<file path="src/rtl/sm_adder_pkg.sv">
// Shared widths and types for the sign-magnitude adder lookup path.
package sm_adder_pkg;

  localparam int OP_WIDTH   = 4;
  localparam int SUM_WIDTH  = 5;
  localparam int ADDR_WIDTH = 2 * OP_WIDTH;

  // Operand pair as it appears on the ROM address: {a, b}
  typedef struct packed {
    logic [OP_WIDTH-1:0] a;
    logic [OP_WIDTH-1:0] b;
  } op_pair_t;

  typedef logic [SUM_WIDTH-1:0] sum_t;

endpackage

</file>
<file path="src/rtl/sm_adder_arbiter_rr_arbiter.sv">
// Round-robin arbiter: searches upward from the requester after the last grant.
module rr_arbiter #(
  parameter  int NUM_REQ  = 4,
  localparam int ID_WIDTH = $clog2(NUM_REQ)
) (
  input  logic                clk_i,
  input  logic                rst_ni,
  input  logic [NUM_REQ-1:0]  eligible,
  input  logic                advance,
  output logic [NUM_REQ-1:0]  grant,
  output logic [ID_WIDTH-1:0] grant_idx
);

  logic [ID_WIDTH-1:0] last_grant;

  // First eligible requester starting at last_grant+1, wrapping modulo NUM_REQ
  always_comb begin
    logic                found;
    logic [ID_WIDTH-1:0] cand;
    grant     = '0;
    grant_idx = '0;
    found     = 1'b0;
    cand      = '0;
    for (int k = 0; k < NUM_REQ; k++) begin
      cand = ID_WIDTH'((int'(last_grant) + 1 + k) % NUM_REQ);
      if (!found && eligible[cand]) begin
        found       = 1'b1;
        grant[cand] = 1'b1;
        grant_idx   = cand;
      end
    end
  end

  // Pointer resets to NUM_REQ-1 so requester 0 wins first; moves only on a grant
  always_ff @(posedge clk_i) begin
    if (!rst_ni) begin
      last_grant <= ID_WIDTH'(NUM_REQ - 1);
    end else if (advance) begin
      last_grant <= grant_idx;
    end
  end

endmodule

</file>
<file path="src/rtl/sm_adder_arbiter.sv">
// Shares one synchronous sign-magnitude adder ROM among NUM_REQ requesters.
module sm_adder_arbiter
  import sm_adder_pkg::*;
#(
  parameter  int NUM_REQ   = 4,
  parameter  int OP_WIDTH  = sm_adder_pkg::OP_WIDTH,
  parameter  int SUM_WIDTH = sm_adder_pkg::SUM_WIDTH,
  localparam int ID_WIDTH  = $clog2(NUM_REQ)
) (
  input  logic                          clk_i,
  input  logic                          rst_ni,
  input  logic [NUM_REQ-1:0]            req_valid_i,
  input  logic [NUM_REQ*OP_WIDTH-1:0]   req_a_i,
  input  logic [NUM_REQ*OP_WIDTH-1:0]   req_b_i,
  output logic [NUM_REQ-1:0]            req_ready_o,
  output logic [NUM_REQ-1:0]            rsp_valid_o,
  output logic [NUM_REQ*SUM_WIDTH-1:0]  rsp_sum_o,
  input  logic [NUM_REQ-1:0]            rsp_ready_i,
  output logic [2*OP_WIDTH-1:0]         rom_addr_o,
  input  logic [SUM_WIDTH-1:0]          rom_data_i
);

  logic [NUM_REQ-1:0]  busy;
  logic [NUM_REQ-1:0]  eligible;
  logic [NUM_REQ-1:0]  grant;
  logic [ID_WIDTH-1:0] grant_idx;
  logic                grant_vld;
  logic                vld_p1;
  logic [ID_WIDTH-1:0] id_p1;

  // A requester with a held response or a lookup in flight cannot issue again
  always_comb begin
    busy = '0;
    for (int i = 0; i < NUM_REQ; i++) begin
      busy[i] = rsp_valid_o[i] | (vld_p1 && (id_p1 == ID_WIDTH'(i)));
    end
  end

  assign eligible    = req_valid_i & ~busy & {NUM_REQ{rst_ni}};
  assign grant_vld   = |grant;
  assign req_ready_o = grant;

  rr_arbiter #(
    .NUM_REQ (NUM_REQ)
  ) u_rr_arbiter (
    .clk_i     (clk_i),
    .rst_ni    (rst_ni),
    .eligible  (eligible),
    .advance   (grant_vld),
    .grant     (grant),
    .grant_idx (grant_idx)
  );

  // Drive the granted operand pair onto the ROM address, zero when idle
  always_comb begin
    op_pair_t pair_g;
    pair_g   = '0;
    if (grant_vld) begin
      pair_g.a = req_a_i[grant_idx*OP_WIDTH +: OP_WIDTH];
      pair_g.b = req_b_i[grant_idx*OP_WIDTH +: OP_WIDTH];
    end
    rom_addr_o = pair_g;
  end

  // p0 -> p1: lookup issued, ROM read in progress
  always_ff @(posedge clk_i) begin
    if (!rst_ni) begin
      vld_p1 <= 1'b0;
      id_p1  <= '0;
    end else begin
      vld_p1 <= grant_vld;
      if (grant_vld) id_p1 <= grant_idx;
    end
  end

  // p1 -> response: capture ROM data into the tagged requester, clear on consume
  always_ff @(posedge clk_i) begin
    if (!rst_ni) begin
      rsp_valid_o <= '0;
      rsp_sum_o   <= '0;
    end else begin
      for (int i = 0; i < NUM_REQ; i++) begin
        if (vld_p1 && (id_p1 == ID_WIDTH'(i))) begin
          rsp_sum_o[i*SUM_WIDTH +: SUM_WIDTH] <= rom_data_i;
          rsp_valid_o[i]                      <= 1'b1;
        end else if (rsp_valid_o[i] && rsp_ready_i[i]) begin
          rsp_valid_o[i] <= 1'b0;
        end
      end
    end
  end

endmodule

</file>
<file path="config.mk">
export PLATFORM = asap7
export DESIGN_NAME = sm_adder_arbiter
export DESIGN_NICKNAME = d
export VERILOG_FILES = /design/src/rtl/sm_adder_pkg.sv /design/src/rtl/sm_adder_arbiter_rr_arbiter.sv /design/src/rtl/sm_adder_arbiter.sv
export SDC_FILE = /design/constraint.sdc
export NUM_CORES = 1
export LEC_CHECK = 0
export BUFFER_PORTS_ARGS = -buffer_cell BUFx2_ASAP7_75t_R
export CAP_MARGIN = 10
export CORE_ASPECT_RATIO = 0.6
export CORE_MARGIN = 0.5
export CORE_UTILIZATION = 44
export CORNER = BC
export CTS_BUF_LIST = BUFx16f_ASAP7_75t_R
export DETAILED_ROUTE_END_ITERATION = 10
export HOLD_SLACK_MARGIN = 6.0
export PLACE_DENSITY_LB_ADDON = 0.08
export SYNTH_ARGS = -nofsm -noshare
export SYNTH_HDL_FRONTEND = slang
export SYNTH_SLANG_ARGS = --single-unit
</file>
<file path="constraint.sdc">
# times in ps, capacitances in fF
create_clock -name clk_i -period 436 [get_ports clk_i]
set_clock_uncertainty 20 [all_clocks]
set_input_delay 43.6 -clock clk_i [delete_from_list [all_inputs] [get_ports clk_i]]
set_output_delay 43.6 -clock clk_i [all_outputs]
set_load 1 [all_outputs]
</file>
==> metrics.txt, run 1 <==
run status finished, final reports clean; post-route minimum period 391 ps; maximum fanout along the worst path 15; worst hold stages 3; setup bufs post-CTS 0; Worst Tran Pin Value 105 ps; number of diodes 0; IO buf count 82; crit path launch type register; initial core utilization 46.6%; PnR Total Power around 0.49 mW; fin cells 326; routability cong. 0.556; clock slew at reported path FFs 7 ps; drt drc 0; DR vias around 2200; Final setup viols 0; final hold slack 12.2 ps; vias per inst about 6.7; TritonCTS buffer count 5; fin crit share about 90%; Syn Area/Cell approximately 0.13 sq um; CTS tree built; Slew headroom about two thirds; CP Capture Type primary output; Final ANT Viol Nets 0; first-pass GRT wire length roughly 910 microns; Synth warnings 1; post-synthesis cell area roughly 26 sq um; Synth Net Count roughly 260; WP data required 372 ps; sequential area share after synthesis around a third; CTS root buf BUFx16f; Slew Viols, Final 0; Worst R2R Path Depth 6; die span in x between 10 and 15 microns; setup ws final approximately 45 ps; clk sinks 29; largest net degree at the start of global routing 30; die footprint 76.3 sq um; vias in the first global route ~2100; Post-Place Cells between 300 and 400; top cell type by total area after synthesis DFFHQNx1; most common cell after layout, fill and taps aside BUFx2; HP Class primary input to register; routed wire length around 560 microns; Clock Path Buffers 2; number of core rows 21; top_reg_cell synth DFFHQNx1; die height 6.97 microns; Post-Route Utilization around 60%; Power Density between 10000 and 15000 nW/um^2; GRT Util Overall under 10%; grt total ovfl 0; setup_tns 0 ps; RSZ-0062 raised after global routing false; Final nets 330; ys async rst share 0%; commonest non-fill, non-tap cells in the layout 82 x BUFx2, 34 x INVx1, 29 x DFFHQNx1; Mapped Cells 208; top cell type's share of synthesized area about a third; Fmax around 2600 MHz; share of layout cells above drive strength 1 53.9%; Leak between 20 and 25 nW; kind of critical path register to primary output; Hold Violations, Final 0; Area contributors post-synth DFFHQNx1 32%, OA211x2 9.8%, NAND2x1 6.4%, AO21x1 6.0%, OA21x2 5.9%; Netlist cell types 32; CTS Hold Bufs 0; DR iter-0 viols 40; Core Box Area around 56 sq um; I/O pin cnt between 80 and 90; Final Cell Area 33.6 sq um; placed cell areas roughly 32 sq um; MaxCap Viol Count 0; Initial DRT Pass Iterations 3; Max VDD drop ~7000 uV; clock network latency to the later pin of the worst-skew pair between 30 and 40 ps; average wire per standard cell between 1.5 and 2 microns; register bit total from synthesis 29; Syn-to-layout area delta 28.7%; post-cts sizing count 0; Detailed Place HPWL roughly 430 microns; CTS H-tree lvls 2; pre-CTS setup slack 73.5 ps; arrival time worst endpoint between 300 and 400 ps
## power by group
group	total (mW)	switching [mW]	internal [mW]
logic	0.187	0.0882	0.0991
clock network	0.152	0.0464	0.106
registers	0.151	0.0180	0.133
total	0.491	0.153	0.338
## final timing paths
kind | from | end | slack (ps)
worst max-delay path | vld_p1$_SDFF_PN0_ | rom_addr_o[4] | 45
worst min-delay path | rsp_ready_i[0] | rsp_valid_o[0]$_SDFFE_PN0P_ | 12
worst max register to register | vld_p1$_SDFF_PN0_ | u_rr_arbiter.last_grant[1]$_SDFFE_PN1P_ | 133
worst min register to register | u_rr_arbiter.last_grant[1]$_SDFFE_PN1P_ | u_rr_arbiter.last_grant[1]$_SDFFE_PN1P_ | 28
## per-layer routing
metal  part of all wire [%]  wire [microns]  global-route usage (%)  up-vias
M6                        0               0                       0        0
M1                        -               -                       -      875
M2                       46             256                    23.8     1082
M7                        0               0                       0        -
M4                       11              59                    4.35       63
M5                      5.2              29                    2.71        0
M3                       38             214                    14.5      148
## cell type report
cell class | instances | area [sq um]
clock buffers | 5 | 1.60
clock inverters | 3 | 0.160
fillers | 336 | 22.4
inverters | 33 | 1.44
multi-input cells | 131 | 14.7
flip-flops and latches | 29 | 8.46
well taps | 42 | 1.22
repair buffers | 83 | 6.07
## flip-flops by register name, summed over array words and instances (netlist names)
register,count
rsp_sum_o,20
rsp_valid_o,4
id_p1,2
u_rr_arbiter.last_grant,2
vld_p1,1
## synthesized netlist by cell type (2+ instances only)
| cell | n |
|---|---|
| BUFx2 | 7 |
| OR3x1 | 4 |
| AND3x1 | 4 |
| AO222x2 | 5 |
| BUFx4f | 2 |
| AO32x1 | 2 |
| AO22x1 | 2 |
| NOR2x2 | 2 |
| AO21x1 | 18 |
| AND2x2 | 7 |
| NOR2x1 | 6 |
| OA221x2 | 3 |
| NAND3x1 | 3 |
| AND2x4 | 2 |
| OA211x2 | 22 |
| AND4x1 | 2 |
| INVx1 | 33 |
| OR2x2 | 2 |
| OA31x2 | 2 |
| BUFx6f | 5 |
| OAI21x1 | 4 |
| DFFHQNx1 | 29 |
| OA21x2 | 15 |
| NAND2x1 | 19 |
## cell families after synthesis
| family | Yosys count | synth area share (%) |
|---|---|---|
| buf+inv | 48 | 11.5 |
| compound gates | 77 | 35.7 |
| simple gates | 54 | 20.5 |
| flops | 29 | 32.4 |
## critical path, stage by stage, from the launching register on
cell	delay, ps
DFFHQNx1	55
OR3x2	51
AND2x4	25
OA211x2	21
OR4x1	65
OR2x2	39
OA221x2	21
BUFx2	14
Note: power is estimated with default switching activity, not from simulation.
==> run 2, diff against run 1 <==
--- a/config.mk
+++ b/config.mk
@@ -15,6 +15,7 @@
 export DETAILED_ROUTE_END_ITERATION = 10
 export HOLD_SLACK_MARGIN = 6.0
 export PLACE_DENSITY_LB_ADDON = 0.08
+export REMOVE_ABC_BUFFERS = 1
 export SYNTH_ARGS = -nofsm -noshare
 export SYNTH_HDL_FRONTEND = slang
 export SYNTH_SLANG_ARGS = --single-unit
==> metrics.txt, run 2 (synthesis gave the netlist of run 1 again) <==
CP Capture Type primary output; Max VDD drop 7700 uV (+10%); setup_tns 0 ps (unchanged); CTS Hold Bufs 0 (unchanged); Initial DRT Pass Iterations 2 (-1); Hold Violations, Final 0 (unchanged); Detailed Place HPWL 423 microns (-2.2%); kind of critical path register to primary output; drt drc 0 (unchanged); Crit-path slowest cell DFFHQNx1; vias in the first global route 2125 (-0.70%); routability cong. 0.536 (-3.6%); placed cell areas 31.9 sq um (+0.27%); post-route minimum period 375 ps (-16.7 ps); RSZ-0062 raised after global routing false; clock network latency to the later pin of the worst-skew pair 31 ps (about the same); max reg flops 20 (unchanged); DR iter-0 viols 38 (-5.0%); I/O pin cnt 83 (unchanged); run status finished, final reports clean; die span in x 10.9 microns (unchanged); initial core utilization 46.6% (unchanged); most common cell after layout, fill and taps aside BUFx2; maximum fanout along the worst path 15 (unchanged); die footprint 76.3 sq um (unchanged); commonest non-fill, non-tap cells in the layout 82 x BUFx2, 33 x INVx1, 29 x DFFHQNx1; Fmax 2670 MHz (+4.5%); MaxCap Viol Count 0 (unchanged); clock slew at reported path FFs 8 ps (about the same); Clock Path Buffers 2 (unchanged); Final nets 331 (+0.30%); CTS root buf BUFx16f; number of diodes 0 (unchanged); average wire per standard cell 1.69 microns (-1.7%); die height 6.97 microns (unchanged); CP max stage delay 55 ps (-10 ps); number of core rows 21 (unchanged); first-pass GRT wire length 906 microns (-0.11%); Syn-to-layout area delta 29.1%; Final Cell Area 33.7 sq um (+0.30%); share of layout cells above drive strength 1 54.4% (+0.51 points); Slew Viols, Final 0 (unchanged); fin crit share 85.9% (-3.8 points); crit path cell chain OR3x2 > NAND2x1 > AO32x1 > OR2x2 > NOR2x2 > AO222x2 > BUFx2; clk sinks 29 (unchanged); final hold slack 11.8 ps (-0.352 ps); grt total ovfl 0 (unchanged); crit-path leading delay family simple AND/OR/NAND/NOR gates; CTS tree built; post-cts sizing count 0 (unchanged); Leak 20.9 nW (+0.38%); TritonCTS buffer count 5 (unchanged); GRT Util Overall 9.01% (-0.16 points); vias per inst 6.66 (+0.11%); arrival time worst endpoint 311 ps (-17 ps); Core Box Area 56.0 sq um (unchanged); Buf+Inv Stages, Crit Path 1 (unchanged); CTS H-tree lvls 2 (unchanged); largest net degree at the start of global routing 30 (unchanged); routed wire length 552 microns (-1.4%); Final ANT Viol Nets 0 (unchanged); Largest regs rsp_sum_o x20, rsp_valid_o x4; crit path launch type register; setup bufs post-CTS 0 (unchanged); DR vias 2177 (+0.42%); Slew headroom 76.3% (+9.0 points); Worst Tran Pin Value 76.0 ps (-28.9 ps); IO buf count 82 (unchanged); Final setup viols 0 (unchanged); Power Density 14600 nW/um^2 (about the same); WP data required 372 ps (about the same); HP Class primary input to register; Biggest register rsp_sum_o
run 2: cell count changes in the layout (fill, tap and decap cells not counted):
cell and change:
INVx2 +1, INVx1 -1, BUFx3 +1
run 2: per-layer routing:
metal	vias to the layer above	part of all wire (%)	routed length, microns	GRT usage (%)
M6	0	0	0	0
M2	1073	45	251	24.3
M5	0	5.6	31	3.16
M1	877	-	-	-
M3	155	38	209	13.1
M7	-	0	0	0
M4	72	11	60	4.29
run 2: power breakdown:
part,internal [mW],switching [mW]
Clock,0.106,0.0480
Combinational,0.0995,0.0874
Sequential,0.133,0.0179
Total,0.339,0.153
run 2: worst paths after layout:
path                            slack [ps]                               startpoint  cells after the start                                       to
worst max-delay path                    61                        vld_p1$_SDFF_PN0_                      7                            rom_addr_o[1]
worst min-delay path                    12                           rsp_ready_i[1]                      3              rsp_valid_o[1]$_SDFFE_PN0P_
worst max register to register         137                        vld_p1$_SDFF_PN0_                      7                    id_p1[1]$_SDFFE_PN0P_
worst min register to register          27  u_rr_arbiter.last_grant[1]$_SDFFE_PN1P_                      1  u_rr_arbiter.last_grant[1]$_SDFFE_PN1P_
run 2: worst min-delay path: cells and delay by family:
| family | cells | cell delay, ps |
|---|---|---|
| AND/OR/NAND/NOR | 1 | 6 |
| AO/OA/AOI/OAI | 1 | 14 |
| buffers and inverters | 1 | 10 |
run 2: layout make-up:
| type | instances | area (sq um) |
|---|---|---|
| well taps | 42 | 1.22 |
| clock buffers | 5 | 1.60 |
| inverters | 33 | 1.44 |
| repair buffers | 84 | 6.15 |
| fillers | 321 | 22.3 |
| flip-flops and latches | 29 | 8.46 |
| multi-input cells | 131 | 14.7 |
| clock inverters | 3 | 0.175 |
run 2: metrics by stage:
stage	instances	power (mW)	worst slack, ps	utilization (%)
after floorplan	193	0.284	100	-
after global placement	319	0.340	96.9	57.0
after detailed placement	319	0.339	93.4	57.0
after CTS	327	0.493	64.0	60.2
after global routing	327	0.506	53.3	60.2
final	327	0.492	61.5	60.2
==> run 3, diff against run 2 <==
--- a/config.mk
+++ b/config.mk
@@ -18,4 +18,6 @@
 export REMOVE_ABC_BUFFERS = 1
 export SYNTH_ARGS = -nofsm -noshare
 export SYNTH_HDL_FRONTEND = slang
+export SYNTH_HIERARCHICAL = 1
+export SYNTH_MINIMUM_KEEP_SIZE = 0
 export SYNTH_SLANG_ARGS = --single-unit
==> metrics.txt, run 3 <==
grt total ovfl 0 (unchanged); CTS root buf BUFx16f; Power Density 12900 nW/um^2 (-11%); Reg2Reg Setup Slack 74 ps (-63 ps); Clock Path Buffers 2 (unchanged); die span in x 11.2 microns (+2.2%); initial core utilization 45.6% (-0.98 points); DR vias 2319 (+6.5%); Leak 22.8 nW (+8.8%); Biggest register rsp_sum_o; DR iter-0 viols 102 (+170%); sequential area share after synthesis 30.9% (-1.5 points); ys async rst share 0% (unchanged); Core Box Area 60.0 sq um (+7.1%); first-pass GRT wire length 961 microns (+6.1%); Crit-path slowest cell DFFHQNx1; Max VDD drop 4780 uV (-38%); Reg-to-Reg Start id_p1[1]$_SDFFE_PN0P_; Slew Viols, Final 0 (unchanged); CTS H-tree lvls 2 (unchanged); max reg flops 20 (unchanged); kind of critical path register to primary output; arrival time worst endpoint 353 ps (+43 ps); Initial DRT Pass Iterations 3 (+1); Netlist cell types 25 (-22%); Final nets 364 (+10%); Syn Area/Cell 0.115 sq um (-8.8%); crit path cell chain INVx1 > OR3x1 > AND4x1 > INVx1 > OA21x2 > OA21x2 > AO221x1 > INVx1 > AOI211x1 > BUFx2; most used cell, CP INVx1; CP max stage delay 66 ps (+11 ps); Worst R2R Path Depth 13 (+6); largest net degree at the start of global routing 32 (+6.7%); Slew headroom 75.4% (-0.84 points); Post-Route Utilization 59.4% (-0.78 points); I/O pin cnt 83 (unchanged); top_reg_cell synth DFFHQNx1; Synth warnings 33 (+32); share of layout cells above drive strength 1 48.4% (-6.0 points); clk sinks 29 (unchanged); CP Capture Type primary output; number of diodes 0 (unchanged); maximum fanout along the worst path 15 (unchanged); hold endpoint rsp_valid_o[3]$_SDFFE_PN0P_; Final ANT Viol Nets 0 (unchanged); MaxCap Viol Count 0 (unchanged); vias per inst 6.41 (-3.8%); most frequent cell after synthesis INVx1; Final Cell Area 35.6 sq um (+5.7%); TritonCTS buffer count 5 (unchanged); Final setup viols 0 (unchanged); top cell type's share of synthesized area 30.9% (-1.5 points); WP data required 372 ps (about the same); die height 7.11 microns (+2.0%); clock slew at reported path FFs 8 ps (about the same); CTS Hold Bufs 0 (unchanged); Mapped Cells 239 (+15%); clock network latency to the later pin of the worst-skew pair 31 ps (about the same); Hold Violations, Final 0 (unchanged); setup ws final 19.0 ps (-42.5 ps); routed wire length 598 microns (+8.3%); placed cell areas 33.6 sq um (+5.2%); most common cell after layout, fill and taps aside BUFx2; RSZ-0062 raised after global routing false; average wire per standard cell 1.65 microns (-2.1%); setup bufs post-CTS 0 (unchanged); Detailed Place HPWL 463 microns (+9.6%); fin crit share 95.7% (+9.8 points); top cells by count, synth 53 x INVx1, 32 x OA211x2, 29 x DFFHQNx1; vias in the first global route 2142 (+0.80%); post-synthesis cell area 27.4 sq um (+4.8%); post-cts sizing count 0 (unchanged); CTS tree built; HP Class primary input to register; register bit total from synthesis 29 (unchanged); crit path launch type register; Area contributors post-synth DFFHQNx1 31%, OA211x2 14%, INVx1 8.5%, NAND2x1 7.7%, OA21x2 6.0%; number of core rows 22 (+4.8%); Hold Path Origin rsp_ready_i[3]; Worst Tran Pin Value 78.7 ps (+2.70 ps); GRT Util Overall 9.51% (+0.50 points); die footprint 79.5 sq um (+4.2%); pre-CTS setup slack 54.8 ps (-38.5 ps); commonest non-fill, non-tap cells in the layout 82 x BUFx2, 53 x INVx1, 32 x OA211x2; routability cong. 0.538 (+0.34%); PnR Total Power 0.461 mW (-6.3%); top cell type by total area after synthesis DFFHQNx1; run status finished, final reports clean; IO buf count 82 (unchanged); drt drc 0 (unchanged); post-route minimum period 417 ps (+42.5 ps); setup_tns 0 ps (unchanged); Fmax 2400 MHz (-10%); Largest regs rsp_sum_o x20, rsp_valid_o x4; reg2reg end u_rr_arbiter/last_grant[0]$_SDFFE_PN1P_; Syn-to-layout area delta 30.1%; worst hold stages 3 (unchanged)
-- run 3: cell types whose count changed after synthesis, sizes merged, moves of 5 or more --
cell,previous run,this run
OA211,22,32
INV,33,54
NAND2,19,24
AO21,18,11
OR4,1,11
AO222,5,0
AOI211,1,8
-- run 3: worst max-delay path by stage --
stage,startpoint,to,slack [ps],cells past startpoint
after floorplan,vld_p1$_SDFF_PN0_,rom_addr_o[0],43,8
after global placement,id_p1[1]$_SDFFE_PN0P_,rom_addr_o[0],62,10
after detailed placement,id_p1[1]$_SDFFE_PN0P_,rom_addr_o[0],55,10
after CTS,id_p1[1]$_SDFFE_PN0P_,rom_addr_o[0],21,10
after global routing,id_p1[1]$_SDFFE_PN0P_,rom_addr_o[6],5,10
final,id_p1[1]$_SDFFE_PN0P_,rom_addr_o[0],19,10
-- run 3: power by group --
part | internal [mW] | total (mW) | leakage (nW) | switching [mW]
sequential | 0.121 | 0.135 | 4.70 | 0.0135
clock | 0.126 | 0.176 | 2.02 | 0.0500
combinational | 0.0761 | 0.150 | 16.1 | 0.0740
total | 0.323 | 0.461 | 22.8 | 0.138
-- run 3: per-layer routing --
layer	track usage, %	routed length (microns)
M2	26.3	286
M3	13.6	221
M4	4.47	63
M5	2.86	27
M6	0	0
M7	0	0
-- run 3: logic make-up after synthesis --
logic type	Yosys count	synth area share, %
DFF	29	30.9
buffers and inverters	69	14.0
and+or+nand+nor	67	23.5
AOI/OAI and AO/OA	74	31.6
-- run 3: area by class of cell --
cell class                      count  area [sq um]
Inverter                           54          2.43
Clock buffer                        6          1.92
Sequential cell                    29          8.46
Tap cell                           44          1.28
Fill cell                         365          24.3
Timing Repair Buffer               86          6.33
Clock inverter                      2         0.117
Multi-Input combinational cell    141          15.1
-- run 3: through the flow --
stage | hold WS, ps | cells
2_1_floorplan | 23.8 | 224
3_3_place_gp | 31.0 | 354
3_5_place_dp | 31.0 | 354
4_1_cts | 12.4 | 362
5_1_grt | 11.6 | 362
6_report | 12.5 | 362
-- run 3: critical path: cells and delay by family, from the launching register on --
kind                   cells  cell delay, ps
and+or+nand+nor            2              45
DFF                        1              66
buffers and inverters      4             114
AOI/OAI and AO/OA          4              94
